--- src/rtl/bp_pkg.sv ---
// Shared types and helpers for the gshare branch direction predictor.
// Helpers are width-generic; callers truncate the result to their own width.
package bp_pkg;

    typedef enum logic {INIT, READY} state_t;

    // PC bits [1:0] never select an entry. The caller keeps the low IDX_W bits,
    // so a GHR shorter than the index lands in the low bits only.
    function automatic logic [63:0] gshare_index(input logic [63:0] pc,
                                                 input logic [63:0] ghr);
        return (pc >> 2) ^ ghr;
    endfunction

    function automatic logic [31:0] sat_update(input logic [31:0]  ctr,
                                               input logic         taken,
                                               input int unsigned  ctr_w);
        logic [31:0] max_val;
        max_val = (32'd1 << ctr_w) - 32'd1;
        if (taken)
            return (ctr == max_val) ? ctr : ctr + 32'd1;
        else
            return (ctr == 32'd0) ? ctr : ctr - 32'd1;
    endfunction

endpackage

--- src/rtl/bp_pht.sv ---
// Pattern history table: 2^IDX_W saturating counters, one combinational read
// port and one write port (init-sweep value or saturating read-modify-write).
module bp_pht #(
    parameter int IDX_W = 6,
    parameter int CTR_W = 2
) (
    input  logic             clk,
    input  logic [IDX_W-1:0] rd_idx,
    output logic [CTR_W-1:0] rd_ctr,
    input  logic             wr_en,
    input  logic             wr_sweep,
    input  logic [IDX_W-1:0] wr_idx,
    input  logic [CTR_W-1:0] wr_init,
    input  logic             wr_taken
);
    import bp_pkg::*;

    logic [CTR_W-1:0] mem [2**IDX_W];
    logic [CTR_W-1:0] wr_data;

    assign rd_ctr = mem[rd_idx];

    always_comb begin
        wr_data = CTR_W'(sat_update(32'(mem[wr_idx]), wr_taken, CTR_W));
        if (wr_sweep)
            wr_data = wr_init;
    end

    // Contents are deliberately not reset; the init sweep defines them.
    always_ff @(posedge clk) begin
        if (wr_en)
            mem[wr_idx] <= wr_data;
    end

endmodule

--- src/rtl/gshare_predictor.sv ---
// Gshare direction predictor: PHT indexed by PC XOR a non-speculative GHR,
// with a one-entry-per-cycle PHT initialisation sweep after reset and flush.
module gshare_predictor #(
    parameter int PC_W     = 32,
    parameter int IDX_W    = 6,
    parameter int CTR_W    = 2,
    parameter int HIST_W   = 6,
    parameter int CTR_INIT = (1 << CTR_W) - 1
) (
    input  logic             clk,
    input  logic             rst_n,
    input  logic             flush,
    output logic             ready,
    input  logic             req_valid,
    input  logic [PC_W-1:0]  req_pc,
    output logic             pred_valid,
    output logic             pred_taken,
    output logic [IDX_W-1:0] pred_idx,
    input  logic             upd_valid,
    input  logic [IDX_W-1:0] upd_idx,
    input  logic             upd_taken
);
    import bp_pkg::*;

    state_t            state, state_nxt;
    logic [IDX_W-1:0]  sweep_ptr;
    logic [HIST_W-1:0] ghr;
    logic [IDX_W-1:0]  req_idx;
    logic [IDX_W-1:0]  pht_wr_idx;
    logic [CTR_W-1:0]  rd_ctr;
    logic              in_ready, req_acc, upd_acc, pht_sweep, pht_wr_en;

    // Flush in READY drops any request or update presented in the same cycle.
    assign in_ready = (state == READY);
    assign req_acc  = in_ready && !flush && req_valid;
    assign upd_acc  = in_ready && !flush && upd_valid;
    assign ready    = in_ready;

    // Index uses the pre-shift GHR, so a same-cycle update never affects it.
    assign req_idx    = IDX_W'(gshare_index(64'(req_pc), 64'(ghr)));
    assign pht_sweep  = (state == INIT);
    assign pht_wr_en  = pht_sweep || upd_acc;
    assign pht_wr_idx = pht_sweep ? sweep_ptr : upd_idx;

    bp_pht #(
        .IDX_W (IDX_W),
        .CTR_W (CTR_W)
    ) u_pht (
        .clk      (clk),
        .rd_idx   (req_idx),
        .rd_ctr   (rd_ctr),
        .wr_en    (pht_wr_en),
        .wr_sweep (pht_sweep),
        .wr_idx   (pht_wr_idx),
        .wr_init  (CTR_W'(CTR_INIT)),
        .wr_taken (upd_taken)
    );

    always_comb begin
        state_nxt = state;
        case (state)
            INIT:    if (!flush && sweep_ptr == '1) state_nxt = READY;
            READY:   if (flush) state_nxt = INIT;
            default: state_nxt = INIT;
        endcase
    end

    always_ff @(posedge clk or negedge rst_n) begin
        if (!rst_n)
            state <= INIT;
        else
            state <= state_nxt;
    end

    always_ff @(posedge clk or negedge rst_n) begin
        if (!rst_n) begin
            sweep_ptr <= '0;
            ghr       <= '0;
        end else begin
            if (flush || state == READY)
                sweep_ptr <= '0;
            else
                sweep_ptr <= sweep_ptr + IDX_W'(1);

            if (flush)
                ghr <= '0;
            else if (upd_acc)
                ghr <= HIST_W'({ghr, upd_taken});
        end
    end

    // Stage p1: prediction registers; the PHT read is pre-update (no bypass).
    always_ff @(posedge clk or negedge rst_n) begin
        if (!rst_n) begin
            pred_valid <= 1'b0;
            pred_taken <= 1'b0;
            pred_idx   <= '0;
        end else begin
            pred_valid <= req_acc;
            if (req_acc) begin
                pred_taken <= rd_ctr[CTR_W-1];
                pred_idx   <= req_idx;
            end
        end
    end

endmodule

--- config.mk ---
export PLATFORM = ihp-sg13g2
export DESIGN_NAME = gshare_predictor
export DESIGN_NICKNAME = d
export VERILOG_FILES = /design/src/rtl/bp_pkg.sv /design/src/rtl/bp_pht.sv /design/src/rtl/gshare_predictor.sv
export SDC_FILE = /design/constraint.sdc
export NUM_CORES = 1
export LEC_CHECK = 0
export BUFFER_PORTS_ARGS = -buffer_cell sg13g2_buf_1
export CORE_MARGIN = 17
export CORE_UTILIZATION = 35
export DETAILED_ROUTE_END_ITERATION = 16
export SETUP_SLACK_MARGIN = 0.05
export SLEW_MARGIN = 5
export SYNTH_ARGS = -nofsm -noshare
export SYNTH_HDL_FRONTEND = slang
export SYNTH_SLANG_ARGS = --single-unit
--- constraint.sdc ---
create_clock -name clk -period 3.07 [get_ports clk]
set_clock_uncertainty 0.1 [all_clocks]
set_input_delay 0.614 -clock clk [delete_from_list [all_inputs] [get_ports clk]]
set_output_delay 0.614 -clock clk [all_outputs]
set_load 0.05 [all_outputs]
Word level (Yosys, flattened, before mapping)
Memories as Yosys holds them, arrays and structs flattened. A register that Yosys moved wholly into a read port is not among the register bits.
Cells that the tools add are included.
{"block": "word_totals", "rom_bits": 0, "ff_bits": 20, "latchBits": 0, "out_inout_bits": 9, "ramBits": 128, "word_cells": 36, "inputBits": 44, "mem_count": 1}
{"block": "op_classes", "shifts": 0, "n_eq_ne": 2, "muxes": 13, "n_lt_le_gt_ge": 0, "reduce_logical": 10, "div_mod_pow": 0, "n_mul": 0, "bitwise_logic": 2, "add_sub_neg": 3}
{"memory": "u_pht.mem", "depth": 64, "width": 2, "rd": 2, "rd_clocked_by_memory_dff": 1, "write_ports": 1, "line_no": "bp_pht.sv:18", "rtl": "logic [CTR_W-1:0] mem [2**IDX_W];"}
{"operator": "$mux 6", "count": 4}
{"operator": "$mux 2", "count": 4}
{"operator": "$add 6x1->6 const B", "count": 1}
{"operator": "$eq 6x6->1 const B", "count": 1}
{"operator": "$xor 6x6->6", "count": 1}
{"operator": "$logic_and 1x1->1", "count": 4}
{"operator": "$mux 1", "count": 4}
{"operator": "$add 2x1->2 const B", "count": 1}
{"operator": "$eq 2x2->1 const B", "count": 1}
{"operator": "$logic_not 1->1", "count": 2}
{"operator": "$logic_not 2->1", "count": 1}
{"operator": "$logic_or 1x1->1", "count": 2}
{"operator": "$pmux 1 s2", "count": 1}
{"operator": "$reduce_bool 2->1", "count": 1}
{"operator": "$sub 2x1->2 const B", "count": 1}
{"operator": "$not 1->1", "count": 1}

Logic depth before layout (Yosys ltp)
Gate-level depths: netlist (run 1).
{"block": "depth", "word_depth": 6, "mapped_depth": 15, "ltp_nobuf": 9}

Modules after synthesis
A second synthesis (run 1) with hierarchy kept.
{"block": "hier_totals", "hier_cells": 670, "area_unflattened_um2": 15441.8}
{"module": "bp_pht", "cells_per_inst": 578, "area_per_inst_um2": 13605.7, "instances": 1}
{"module": "gshare_predictor", "cells_per_inst": 92, "area_per_inst_um2": 1836.2, "instances": 1}

Worst setup path after synthesis (run 1)
OpenSTA, ideal clock, no wires.
{"block": "synth_timing", "path_kind": "input to register", "from": "input upd_idx[1]", "to": "memory u_pht.mem[16][0]", "required_ns": 2.845, "path_slack_ns": 0.743, "cell_stages": 14, "n_path_buf": 5, "arrival_ns": 2.102, "setup_time_ns": 0.125, "cell_sequence": "buf_2 mux2_1 buf_8 buf_16 mux4_1 nand4_1 nand2_2 nor4_2 and4_2 nand3_1 o21ai_1 buf_8 buf_16 a21oi_2"}
{"block": "synth_via", "elab_chain_len": 6, "word_cells_on_any_way": 10, "classes_between": "2 x add/sub; 1 x eq/ne; 5 x mux; 1 x reduce/logical; 1 x memory"}
{"item": "from (decl)", "line_no": "gshare_predictor.sv:20", "rtl": "input logic [IDX_W-1:0] upd_idx,"}
{"item": "$mux 6 *", "line_no": "gshare_predictor.sv:43", "rtl": "assign pht_wr_idx = pht_sweep ? sweep_ptr : upd_idx;"}
{"item": "$mem_v2 64x2"}
{"item": "$sub 2x1->2, or another cell as far along", "line_no": "bp_pkg.sv:22", "rtl": "return (ctr == 32'd0) ? ctr : ctr - 32'd1;"}
{"item": "$mux 2, on equally long branches", "line_no": "bp_pkg.sv:22, bp_pkg.sv:20"}
{"item": "$mux 2", "line_no": "bp_pkg.sv:19", "rtl": "if (taken)"}
{"item": "$mux 2", "line_no": "bp_pht.sv:25", "rtl": "if (wr_sweep)"}
{"item": "to (decl)", "line_no": "bp_pht.sv:18"}
Mark *: on every way between the ends. The rest lies on a longest branch, timed or not.

Worst setup path after layout (run 1)
{"block": "layout_timing", "from": "register state (netlist: ready)", "to": "memory u_pht.mem[42][0]"}
{"block": "layout_via", "elab_chain_len": 6, "word_cells_on_any_way": 16, "classes_between": "2 x add/sub; 1 x eq/ne; 7 x mux; 1 x bitwise; 4 x reduce/logical; 1 x memory"}
{"item": "from (decl)", "line_no": "gshare_predictor.sv:25", "rtl": "state_t state, state_nxt;"}
{"item": "from (signal assigned)", "line_no": "gshare_predictor.sv:72", "rtl": "state <= state_nxt;"}
{"item": "$mux 6", "line_no": "gshare_predictor.sv:43"}
{"item": "$mem_v2 64x2"}
{"item": "$sub 2x1->2, or another cell as far along", "line_no": "bp_pkg.sv:22"}
{"item": "$mux 2, on equally long branches", "line_no": "bp_pkg.sv:22, bp_pkg.sv:20"}
{"item": "$mux 2", "line_no": "bp_pkg.sv:19"}
{"item": "$mux 2", "line_no": "bp_pht.sv:25"}
Several ways; a longest one is shown, not always the timed one.

==> key figures, run 1 <==
Clock network
  – Worst-path clk slew: approximately 0.030 ns
  – Clk Latency, worst-skew pair: 0.38 ns
  – Depth of the CTS H-tree: 5
  – Resize count post-CTS: 0
  – # clock sinks: about 150
  – Clock root cell: buf_8
  – Inserted Clock Buffers: 49
  – Hold-fix buffers at CTS: 0
  – CTS tree: done
  – Post-CTS Setup Inserts: 0
  – Clock Tree Buf Depth: 3

Logic synthesis
  – Leading post-synthesis cells by cell area: dfrbpq_1 (45%), nor2_1 (12%), mux4_1 (6.5%)
  – Top cells by count, synth: nor2_1 (275), dfrbpq_1 (149), nand2_1 (107)
  – Yosys warns: 1
  – Cell Area, Synth: 16400 um^2
  – Avg Cell Area, Syn: approximately 17 um^2
  – Ys flop type: dfrbpq_1
  – Seq cells post-synth: ~150
  – Synth unique cells: 34
  – Count leader, synth: nor2_1
  – Post-synth top area cell: dfrbpq_1
  – Synth top area share: 44.5%
  – Sequential fraction of the synthesis area: roughly 45%
  – Mapped Cells: about 990

Run status
  – Violated checks: max-fanout violations
  – Outcome: finished with violations

Timing
  – Final Max Slew Viols: 0
  – Finish-stage setup viols: 0
  – Worst Hold Slack: approximately 0.18 ns
  – Slew HR: 77.2%
  – Final Hold Vio Count: 0
  – Slew @ Worst Pin: 0.571 ns
  – Min cycle time layout: between 2 and 3 ns
  – Setup TNS: 0 ns
  – Max Clk Rate: between 300 and 400 MHz
  – Pins over their fanout limit: 1
  – Unrepaired setup endpoints after global routing: false
  – Final Cycle Share: roughly nine tenths

Critical path
  – CP Cell Sequence: buf_1 > buf_1 > nand2b_1 > o21ai_1 > buf_1 > a22oi_1 > o21ai_1 > o21ai_1 > and4_1 > and3_1 > o21ai_1 > buf_1 > buf_1 > a21oi_2
  – Worst Path Required: approximately 3.2 ns
  – Critical Path Start Type: register
  – Worst Path Buf+Inv: 5
  – Slowest stage delay, CP: between 0.4 and 0.5 ns
  – Classification of the worst setup path: register to register
  – CP top delay family: buffers and inverters
  – Crit path arrival time: 2.90 ns
  – Setup crit end kind: register
  – Critical-path top delay cell: o21ai_1
  – CP Max Fanout: 7
  – Most frequent cell on the critical path: buf_1

Route
  – Routed WL: around 34000 um
  – Vias per cell: roughly 6.1
  – Via Count: 7592
  – Antenna-violating nets left: 0
  – Drc violations: 0
  – Drt pass-1 iters: 4
  – Initial drt markers: 391
  – Routed WL per cell: approximately 28 um

Floorplanning
  – Die Wd: 250 um
  – Top Ports: 53
  – Site row count: 56
  – Well Taps: 0
  – Core Box Area: approximately 46000 um^2
  – Die ar.: 62700 um^2
  – DIE HEIGHT: roughly 250 um
  – Initial Util: a little over a third

Finish
  – Nets: 1273
  – Share of cells above drive strength 1: between 10 and 15%
  – Area Growth Syn to Fin: 14.0%
  – # diodes: 0

Placement
  – Dpl hpwl: 25900 um
  – Port-buffer cells: 26
  – GP Congestion: 0.451

Power
  – Cell Pwr Density: between 200 and 300 nW/um^2
  – Peak supply drop: around 7.5 mV
  – Leakage Power: about 1800 nW
  – Pwr Total: ~5.4 mW

GRT
  – Antenna violations before repair: 0
  – Vias in the first global route: roughly 7600
  – Gr ovfl total: 0
  – First-pass GRT wire length: between 50000 and 60000 um
  – Largest net degree at the start of global routing: 17
  – GRT Util Overall: ~7.4%

Worst hold path
  – Hold Crit Class: register to register

Run
  – Max cap viols: 0
[cell usage in the layout (no fill, tap or decap), types with 3 or more instances in the layout]
cell type  synthesis  final
nand2b_1          10     10
mux4_1            28     28
nand4_1            8      8
nor2_1           275    275
buf_16            10     16
and3_1             3      3
buf_8             11     35
nand3b_1           8      8
nand2_2            4      4
o21ai_1           26     26
a21o_1             8      8
and2_1            11     11
mux2_1            21     21
dfrbpq_1         149    149
nand2_1          107    107
buf_4             18      4
inv_1             14     25
nor2b_1           10     10
nand3_1           19     19
a221oi_1          13     13
or2_1              3      3
a21oi_1           90     90
tiehi              1    128
a21oi_2           62     62
buf_2             15     16
xnor2_1            8      8
buf_1             26    118
a22oi_1           24     24
[worst reg2reg max path, stage by stage, from the launching register on]
cell and delay, ns:
dfrbpq_1 0.27, buf_1 0.18, buf_1 0.17, nand2b_1 0.11, o21ai_1 0.42, buf_1 0.18, a22oi_1 0.07, o21ai_1 0.10
o21ai_1 0.11, and4_1 0.15, and3_1 0.10, o21ai_1 0.13, buf_1 0.19, buf_1 0.24, a21oi_2 0.10
[report_power, final]
| group | total [mW] | internal (mW) | switching (mW) |
|---|---|---|---|
| combinational | 0.398 | 0.156 | 0.241 |
| clock | 2.26 | 1.56 | 0.699 |
| sequential | 2.74 | 2.70 | 0.0416 |
| total | 5.39 | 4.41 | 0.981 |
[per-stage QoR]
step	setup slack, ns	utilization, %	cells	area [um^2]
after CTS	0.349	40.9	1238	18700
after detailed placement	0.0797	37.5	1178	17100
after floorplan	0.743	-	1118	17300
after global placement	0.112	37.5	1178	17100
final	0.311	40.9	1238	18700
after global routing	0.115	40.9	1238	18700
[per-layer routing]
layer	GRT usage, %	routed length [um]	up-vias
Metal1	-	-	3874
Metal2	17.6	16800	3510
Metal3	12.2	16100	206
Metal4	0.179	1550	2
Metal5	0	11	-
[sequential cells by signal (all words and copies together) (netlist names)]
register / count
u_pht.mem: 128
pred_taken: 1
pred_valid: 1
ready: 1
pred_idx: 6
ghr: 6
sweep_ptr: 6
[cell type report]
type	instances	area, um^2
sequential	149	7300
fill	2814	27000
timing repair buffer	140	1110
multi-input combinational	747	7720
inverter	14	76.2
clock buffer	49	1500
tie	128	929
clock inverter	11	59.9
[path summary, 6_finish.rpt]
path / start / end / slack, ns / depth (start not counted)
max: ready / u_pht.mem[42][0] / 0.31 / 14
min reg2reg: pred_idx[4] / pred_idx[4] / 0.18 / 2
min in group asynchronous: rst_n / sweep_ptr[0] / 0.40 / 1
min: pred_idx[4] / pred_idx[4] / 0.18 / 2
max in group asynchronous: rst_n / ghr[1] / 1.80 / 4
max reg2reg: ready / u_pht.mem[42][0] / 0.31 / 14
[cell families (layout without fill, tap and decap cells)]
logic type,after synthesis,count (layout),synth area share (%)
XOR/XNOR,10,10,0.885
flip-flops,149,149,44.5
AO/OA/AOI/OAI,223,223,15.3
multiplexers,49,49,8.83
buffers and inverters,94,214,8.39
other,1,128,0.0443
AND/OR/NAND/NOR,465,465,22.1
No activity file was read; power rests on OpenSTA's default activity.
==> run 2: changes to the inputs <==
--- a/config.mk
+++ b/config.mk
@@ -5,6 +5,7 @@
 export SDC_FILE = /design/constraint.sdc
 export NUM_CORES = 1
 export LEC_CHECK = 0
+export ABC_AREA = 1
 export BUFFER_PORTS_ARGS = -buffer_cell sg13g2_buf_1
 export CORE_MARGIN = 17
 export CORE_UTILIZATION = 35
==> key figures, run 2 <==
Worst hold path
  – WHS Path Cells: 2 (unchanged)
  – Hold Crit Class: register to register
  – Hold path startpoint: pred_idx[1]
  – WHS Endpoint: pred_idx[1]

Logic synthesis
  – Avg Cell Area, Syn: 13.5 um^2 (-19%)
  – Count leader, synth: nand2_1
  – Synth top area share: 43.0% (-1.5 points)
  – Leading post-synthesis cells by cell area: dfrbpq_1 (43%), nand2_1 (17%), nand2_2 (10%)
  – Top cells by count, synth: nand2_1 (402), nand2_2 (157), inv_1 (154)
  – Yosys warns: 1 (unchanged)
  – Mapped Cells: 1259 (+27%)
  – Synth unique cells: 26 (-24%)
  – Seq cells post-synth: 149 (unchanged)
  – Ys flop type: dfrbpq_1
  – Cell Area, Synth: 17000 um^2 (+3.5%)
  – Post-synth top area cell: dfrbpq_1
  – Sequential fraction of the synthesis area: 43.0% (-1.5 points)

Critical path
  – Critical Path Start Type: register
  – Slowest stage delay, CP: 0.39 ns (-0.03 ns)
  – Most frequent cell on the critical path: nand2_1
  – Worst Path Buf+Inv: 4 (-1)
  – Crit path arrival time: 2.76 ns (-0.14 ns)
  – RR Endpoint: u_pht.mem[42][1]
  – Reg2Reg Setup Slack: 0.46 ns (+0.15 ns)
  – CP Max Fanout: 8 (+1)
  – Critical-path top delay cell: dfrbpq_1
  – Reg2reg start: ready
  – CP top delay family: simple AND/OR/NAND/NOR gates
  – Setup crit end kind: register
  – CP Cell Sequence: buf_1 > nand2_1 > nand2_2 > nor2_2 > nand2_2 > buf_1 > o21ai_1 > nor2_1 > nand2_1 > nand2_1 > nand2_1 > nor2_2 > nand2_2 > a21oi_1 > nand2_2 > buf_4 > buf_2 > nand2_1 > nand2_1
  – Classification of the worst setup path: register to register
  – R2R depth: 19 (+5)
  – Worst Path Required: 3.22 ns (about the same)

Timing
  – Min cycle time layout: 2.61 ns (-0.150 ns)
  – Final Hold Vio Count: 0 (unchanged)
  – Final Max Slew Viols: 0 (unchanged)
  – Max Clk Rate: 383 MHz (+5.7%)
  – Slew HR: 81.7% (+4.5 points)
  – Unrepaired setup endpoints after global routing: false
  – Setup TNS: 0 ns (unchanged)
  – Slew @ Worst Pin: 0.458 ns (-0.113 ns)
  – Finish-stage setup viols: 0 (unchanged)
  – Final Cycle Share: 85.0% (-4.9 points)
  – Pins over their fanout limit: 1 (unchanged)

Power
  – Cell Pwr Density: 284 nW/um^2 (-1.6%)
  – Pwr Total: 5.43 mW (+0.72%)
  – Peak supply drop: 26.9 mV (+260%)
  – Leakage Power: 1840 nW (+2.9%)

Finish
  – Most common cell after layout, fill and taps aside: nand2_1
  – Share of cells above drive strength 1: 16.2% (+5.0 points)
  – Utilization after layout: 40.4% (-0.48 points)
  – Area of the multi-input gates: 7650 um^2 (-0.80%)
  – Largest register by flop count: u_pht.mem
  – Area Growth Syn to Fin: 12.8%
  – # diodes: 0 (unchanged)
  – Post-Layout Cell Count: 1501 (+21%)
  – Max reg flops: 128 (unchanged)
  – Design Area, Final: 19100 um^2 (+2.4%)
  – Commonest non-fill, non-tap cells in the layout: nand2_1 (402), inv_1 (165), nand2_2 (157)
  – Nets: 1536 (+21%)
  – Fillcell total: 3056 (+8.6%)
  – Register area: 7300 um^2 (unchanged)

Route
  – Via Count: 8240 (+8.5%)
  – Drt pass-1 iters: 5 (+1)
  – Antenna-violating nets left: 0 (unchanged)
  – Drc violations: 0 (unchanged)
  – Routed WL: 36000 um (+4.4%)
  – Vias per cell: 5.49 (-10%)
  – Routed WL per cell: 24.0 um (-14%)
  – Initial drt markers: 507 (+30%)

Clock network
  – Clk Latency, worst-skew pair: 0.37 ns (about the same)
  – CTS tree: done
  – # clock sinks: 149 (unchanged)
  – Depth of the CTS H-tree: 5 (unchanged)
  – Hold-fix buffers at CTS: 0 (unchanged)
  – Resize count post-CTS: 0 (unchanged)
  – Post-CTS Setup Inserts: 0 (unchanged)
  – Clock root cell: buf_8
  – Clock Tree Buf Depth: 3 (unchanged)
  – Worst-path clk slew: 0.03 ns (about the same)
  – Inserted Clock Buffers: 49 (unchanged)

Floorplanning
  – Initial Util: 35.8% (-0.046 points)
  – Die Wd: 254 um (+1.5%)
  – Die ar.: 64600 um^2 (+3.0%)
  – Site row count: 57 (+1.8%)
  – Top Ports: 53 (unchanged)
  – DIE HEIGHT: 254 um (+1.5%)
  – Core Box Area: 47400 um^2 (+3.6%)
  – Well Taps: 0 (unchanged)

Placement
  – Port-buffer cells: 26 (unchanged)
  – GP Congestion: 0.457 (+1.2%)
  – Dpl hpwl: 27100 um (+4.7%)
  – Placed cells: 1441 (+22%)
  – Placed cell area: 17600 um^2 (+2.6%)

GRT
  – Global Route Metal2 Usage: 17.3% (-0.27 points)
  – GRT Max-Usage Layer: Metal2
  – Gr ovfl total: 0 (unchanged)
  – Vias in the first global route: 8060 (+5.4%)
  – Metal4 Usage GRT: 0.274% (+0.095 points)
  – First-pass GRT wire length: 55100 um (+4.2%)
  – GRT Util Overall: 7.44% (+0.078 points)
  – Largest net degree at the start of global routing: 17 (unchanged)
  – Metal3 Use GR: 12.6% (+0.43 points)
  – Antenna violations before repair: 0 (unchanged)

Run status
  – Outcome: finished with violations
  – Violated checks: max-fanout violations

Run
  – Max cap viols: 0 (unchanged)
[run 2: cell count changes after synthesis, sizes merged, moves of 9 or more]
cell | previous run | this run
mux4 | 28 | 0
nand2 | 111 | 559
buf | 80 | 45
o21ai | 26 | 71
a22oi | 24 | 4
nor3 | 2 | 11
inv | 14 | 157
nand3 | 19 | 73
and2 | 11 | 0
nor2 | 275 | 134
a21oi | 152 | 37
a221oi | 13 | 0
mux2 | 21 | 0
[run 2: report_power, final]
group / switching [mW] / internal (mW)
logic: 0.232 / 0.105
registers: 0.0484 / 2.78
clock network: 0.705 / 1.56
[run 2: final cells by class]
cell class | count | share of cell area (%)
Sequential cell | 149 | 38.1
Clock buffer | 49 | 7.86
Inverter | 157 | 4.64
Tie cell | 128 | 4.85
Multi-Input combinational cell | 907 | 40.0
Timing Repair Buffer | 100 | 4.18
Clock inverter | 11 | 0.313
[run 2: worst max path at each step]
stage | start | endpoint | slack [ns] | cells past startpoint
after detailed placement | upd_idx[0] | u_pht.mem[42][1] | 0.30 | 19
final | ready | u_pht.mem[42][1] | 0.46 | 19
after global routing | ready | u_pht.mem[42][1] | 0.17 | 19
after global placement | upd_idx[0] | u_pht.mem[42][1] | 0.31 | 20
after CTS | ready | u_pht.mem[42][1] | 0.46 | 19
after floorplan | upd_idx[1] | u_pht.mem[47][0] | 1.04 | 20
[run 2: worst reg2reg max path, stage by stage (launching register included)]
cell and delay (ns):
dfrbpq_1 0.39, buf_1 0.23, nand2_1 0.09, nand2_2 0.09, nor2_2 0.13, nand2_2 0.06, buf_1 0.23, o21ai_1 0.13
nor2_1 0.10, nand2_1 0.07, nand2_1 0.04, nand2_1 0.06, nor2_2 0.08, nand2_2 0.08, a21oi_1 0.10, nand2_2 0.15
buf_4 0.15, buf_2 0.14, nand2_1 0.05, nand2_1 0.05
[run 2: stage by stage]
stage	hold slack, ns	setup slack (ns)
after floorplan	0.171	1.04
after global placement	0.176	0.313
after detailed placement	0.179	0.302
after CTS	0.187	0.457
after global routing	0.196	0.169
final	0.185	0.460
[run 2: routing by layer]
| layer | routed length (um) | share of wire [%] |
|---|---|---|
| Metal5 | 93 | 0.26 |
| Metal4 | 2120 | 5.9 |
| Metal3 | 16700 | 46 |
| Metal2 | 17000 | 47 |
[run 2: cells by family after synthesis]
logic type	Yosys count	share of synthesized area, %
buffers and inverters	202	11.8
AND/OR/NAND/NOR	790	38.6
XOR/XNOR	5	0.428
flip-flops	149	43.0
AO/OA/AOI/OAI	112	6.06
other	1	0.0428
==> run 3: changes to the inputs <==
--- a/config.mk
+++ b/config.mk
@@ -8,8 +8,9 @@
 export ABC_AREA = 1
 export BUFFER_PORTS_ARGS = -buffer_cell sg13g2_buf_1
 export CORE_MARGIN = 17
-export CORE_UTILIZATION = 35
+export CORE_UTILIZATION = 60
 export DETAILED_ROUTE_END_ITERATION = 16
+export PLACE_DENSITY = 0.81
 export SETUP_SLACK_MARGIN = 0.05
 export SLEW_MARGIN = 5
 export SYNTH_ARGS = -nofsm -noshare
==> key figures, run 3 (synthesized netlist as in run 2, its figures left out) <==
Floorplanning
  – Die ar.: 40900 um^2 (-37%)
  – Top Ports: 53 (unchanged)
  – Site row count: 43 (-25%)
  – Die Wd: 202 um (-20%)
  – Core Box Area: 27200 um^2 (-43%)
  – Initial Util: 62.3% (+26 points)
  – DIE HEIGHT: 202 um (-20%)
  – Well Taps: 0 (unchanged)

Timing
  – Slew HR: 82.1% (+0.40 points)
  – Final worst slack: 0.383 ns (-0.0771 ns)
  – Final Max Slew Viols: 0 (unchanged)
  – Setup TNS: 0 ns (unchanged)
  – Final Hold Vio Count: 0 (unchanged)
  – Slew @ Worst Pin: 0.448 ns (-0.0100 ns)
  – Max Clk Rate: 372 MHz (-2.9%)
  – Pins over their fanout limit: 1 (unchanged)
  – Final Cycle Share: 87.5% (+2.5 points)
  – Unrepaired setup endpoints after global routing: false
  – Min cycle time layout: 2.69 ns (+0.0771 ns)
  – Finish-stage setup viols: 0 (unchanged)

Route
  – Vias per cell: 5.60 (+2.1%)
  – Drt pass-1 iters: 5 (unchanged)
  – Drc violations: 0 (unchanged)
  – Metal2 WL: 16800 um (-1.3%)
  – Via Count: 8388 (+1.8%)
  – Metal4 WL post-DR: 2660 um (+26%)
  – Initial drt markers: 543 (+7.1%)
  – Metal3 wire length: 15200 um (-9.1%)
  – Routed WL: 34700 um (-3.5%)
  – Highest routed layer: Metal5
  – Antenna-violating nets left: 0 (unchanged)
  – Routed WL per cell: 23.2 um (-3.2%)

Finish
  – Design Area, Final: 19100 um^2 (-0.20%)
  – Share of cells above drive strength 1: 15.8% (-0.36 points)
  – Most common cell after layout, fill and taps aside: nand2_1
  – Largest register by flop count: u_pht.mem
  – Area Growth Syn to Fin: 12.6%
  – Post-Layout Cell Count: 1497 (-0.27%)
  – Commonest non-fill, non-tap cells in the layout: nand2_1 (402), inv_1 (165), nand2_2 (157)
  – Max reg flops: 128 (unchanged)
  – # diodes: 0 (unchanged)
  – Nets: 1532 (-0.26%)
  – Utilization after layout: 70.1% (+30 points)

GRT
  – Antenna violations before repair: 0 (unchanged)
  – First-pass GRT wire length: 53600 um (-2.7%)
  – Vias in the first global route: 8133 (+0.91%)
  – Gr ovfl total: 0 (unchanged)
  – Largest net degree at the start of global routing: 17 (unchanged)
  – GRT Util Overall: 11.3% (+3.9 points)

Power
  – Switching Power: 0.980 mW (-0.59%)
  – Leakage Power: 618 nW (-66%)
  – Switch share: 18.1% (-0.082 points)
  – Peak supply drop: 5.43 mV (-80%)
  – Combinational fraction of design power: 6.2% (about the same)
  – Clock power share: 41.5% (-0.2 points)
  – Int Pwr: 4.44 mW (about the same)
  – Cell Pwr Density: 284 nW/um^2 (about the same)
  – Part of the power in registers: 52.2% (about the same)

Critical path
  – CP Max Fanout: 8 (unchanged)
  – Slowest stage delay, CP: 0.30 ns (-0.09 ns)
  – CP top delay family: buffers and inverters
  – Crit path arrival time: 2.84 ns (+0.08 ns)
  – Most frequent cell on the critical path: nand2_1
  – Setup crit end kind: register
  – Worst Path Required: 3.22 ns (about the same)
  – Critical-path top delay cell: dfrbpq_1
  – CP Cell Sequence: buf_1 > a21oi_2 > buf_1 > buf_1 > nand3_1 > nand2_1 > nor2_1 > nand2_1 > nand2_1 > nand2_1 > nor2_2 > nand2_2 > a21oi_1 > nand2_2 > buf_8 > buf_1 > nand2_1 > nand2_1
  – Classification of the worst setup path: register to register
  – Worst Path Buf+Inv: 5 (+1)
  – Critical Path Start Type: register

Placement
  – Dpl hpwl: 25600 um (-5.4%)
  – Port-buffer cells: 26 (unchanged)
  – GP Congestion: 0.530 (+16%)
  – Placed cell area: 17500 um^2 (-0.22%)
  – DP Worst Slack: 0.320 ns (+0.0182 ns)
  – Placed cells: 1437 (-0.28%)

Clock network
  – Clock Tree Buf Depth: 3 (unchanged)
  – Clock root cell: buf_8
  – Worst-path clk slew: 0.03 ns (about the same)
  – CTS tree: done
  – Resize count post-CTS: 0 (unchanged)
  – Inserted Clock Buffers: 49 (unchanged)
  – Hold-fix buffers at CTS: 0 (unchanged)
  – # clock sinks: 149 (unchanged)
  – Clk Latency, worst-skew pair: 0.38 ns (about the same)
  – Post-CTS Setup Inserts: 0 (unchanged)
  – Depth of the CTS H-tree: 5 (unchanged)

Run status
  – Outcome: finished with violations
  – Violated checks: max-fanout violations

Worst hold path
  – Hold Crit Class: register to register

Run
  – Max cap viols: 0 (unchanged)
==> run 3: changes by cell type in the layout (fill, tap and decap cells not counted), sizes merged <==
cell / delta
buf: -4
==> run 3: power by group through the flow <==
stage | sequential, mW | clock, mW | combinational, mW
floorplan | 2.84 | 0 | 0.235
global placement | 2.85 | 0 | 0.318
detailed placement | 2.85 | 0 | 0.324
CTS | 2.83 | 2.26 | 0.328
global route | 2.84 | 2.36 | 0.372
finish | 2.83 | 2.25 | 0.338
==> run 3: routing by layer <==
| layer | vias to the layer above | global-route usage (%) |
|---|---|---|
| Metal5 | - | 0 |
| Metal3 | 366 | 17.9 |
| Metal2 | 3704 | 27.9 |
| Metal1 | 4307 | - |
| Metal4 | 11 | 0.790 |
==> run 3: area by class of cell <==
cell class                 count  area [um^2]
clock buffer                  49         1500
clock inverter                11         59.9
fill                        1319         8130
inverter                     157          887
multi-input combinational    907         7650
sequential                   149         7300
tie                          128          929
timing repair buffer          96          762
==> run 3: path summary, 6_finish.rpt <==
| check | start | to | slack [ns] | cells past startpoint |
|---|---|---|---|---|
| hold reg to reg | pred_idx[5] | pred_idx[5] | 0.19 | 2 |
| max in group asynchronous | rst_n | sweep_ptr[0] | 2.05 | 3 |
| min in group asynchronous | rst_n | pred_idx[5] | 0.36 | 1 |
| setup / recovery | ready | u_pht.mem[55][1] | 0.38 | 18 |
| hold / removal | pred_idx[5] | pred_idx[5] | 0.19 | 2 |
| setup reg to reg | ready | u_pht.mem[55][1] | 0.38 | 18 |
==> run 3: stage by stage <==
stage | power, mW | hold WS [ns]
finish | 5.42 | 0.194
global route | 5.57 | 0.205
CTS | 5.42 | 0.190
detailed placement | 3.18 | 0.182
global placement | 3.17 | 0.179
floorplan | 3.08 | 0.171
==> run 3: worst reg2reg max path, stage by stage, from the launching register on <==
cell and delay, ns:
dfrbpq_1 0.30, buf_1 0.24, a21oi_2 0.16, buf_1 0.20, buf_1 0.20, nand3_1 0.08, nand2_1 0.06, nor2_1 0.07
nand2_1 0.11, nand2_1 0.06, nand2_1 0.10, nor2_2 0.12, nand2_2 0.08, a21oi_1 0.09, nand2_2 0.15, buf_8 0.13
buf_1 0.17, nand2_1 0.06, nand2_1 0.05
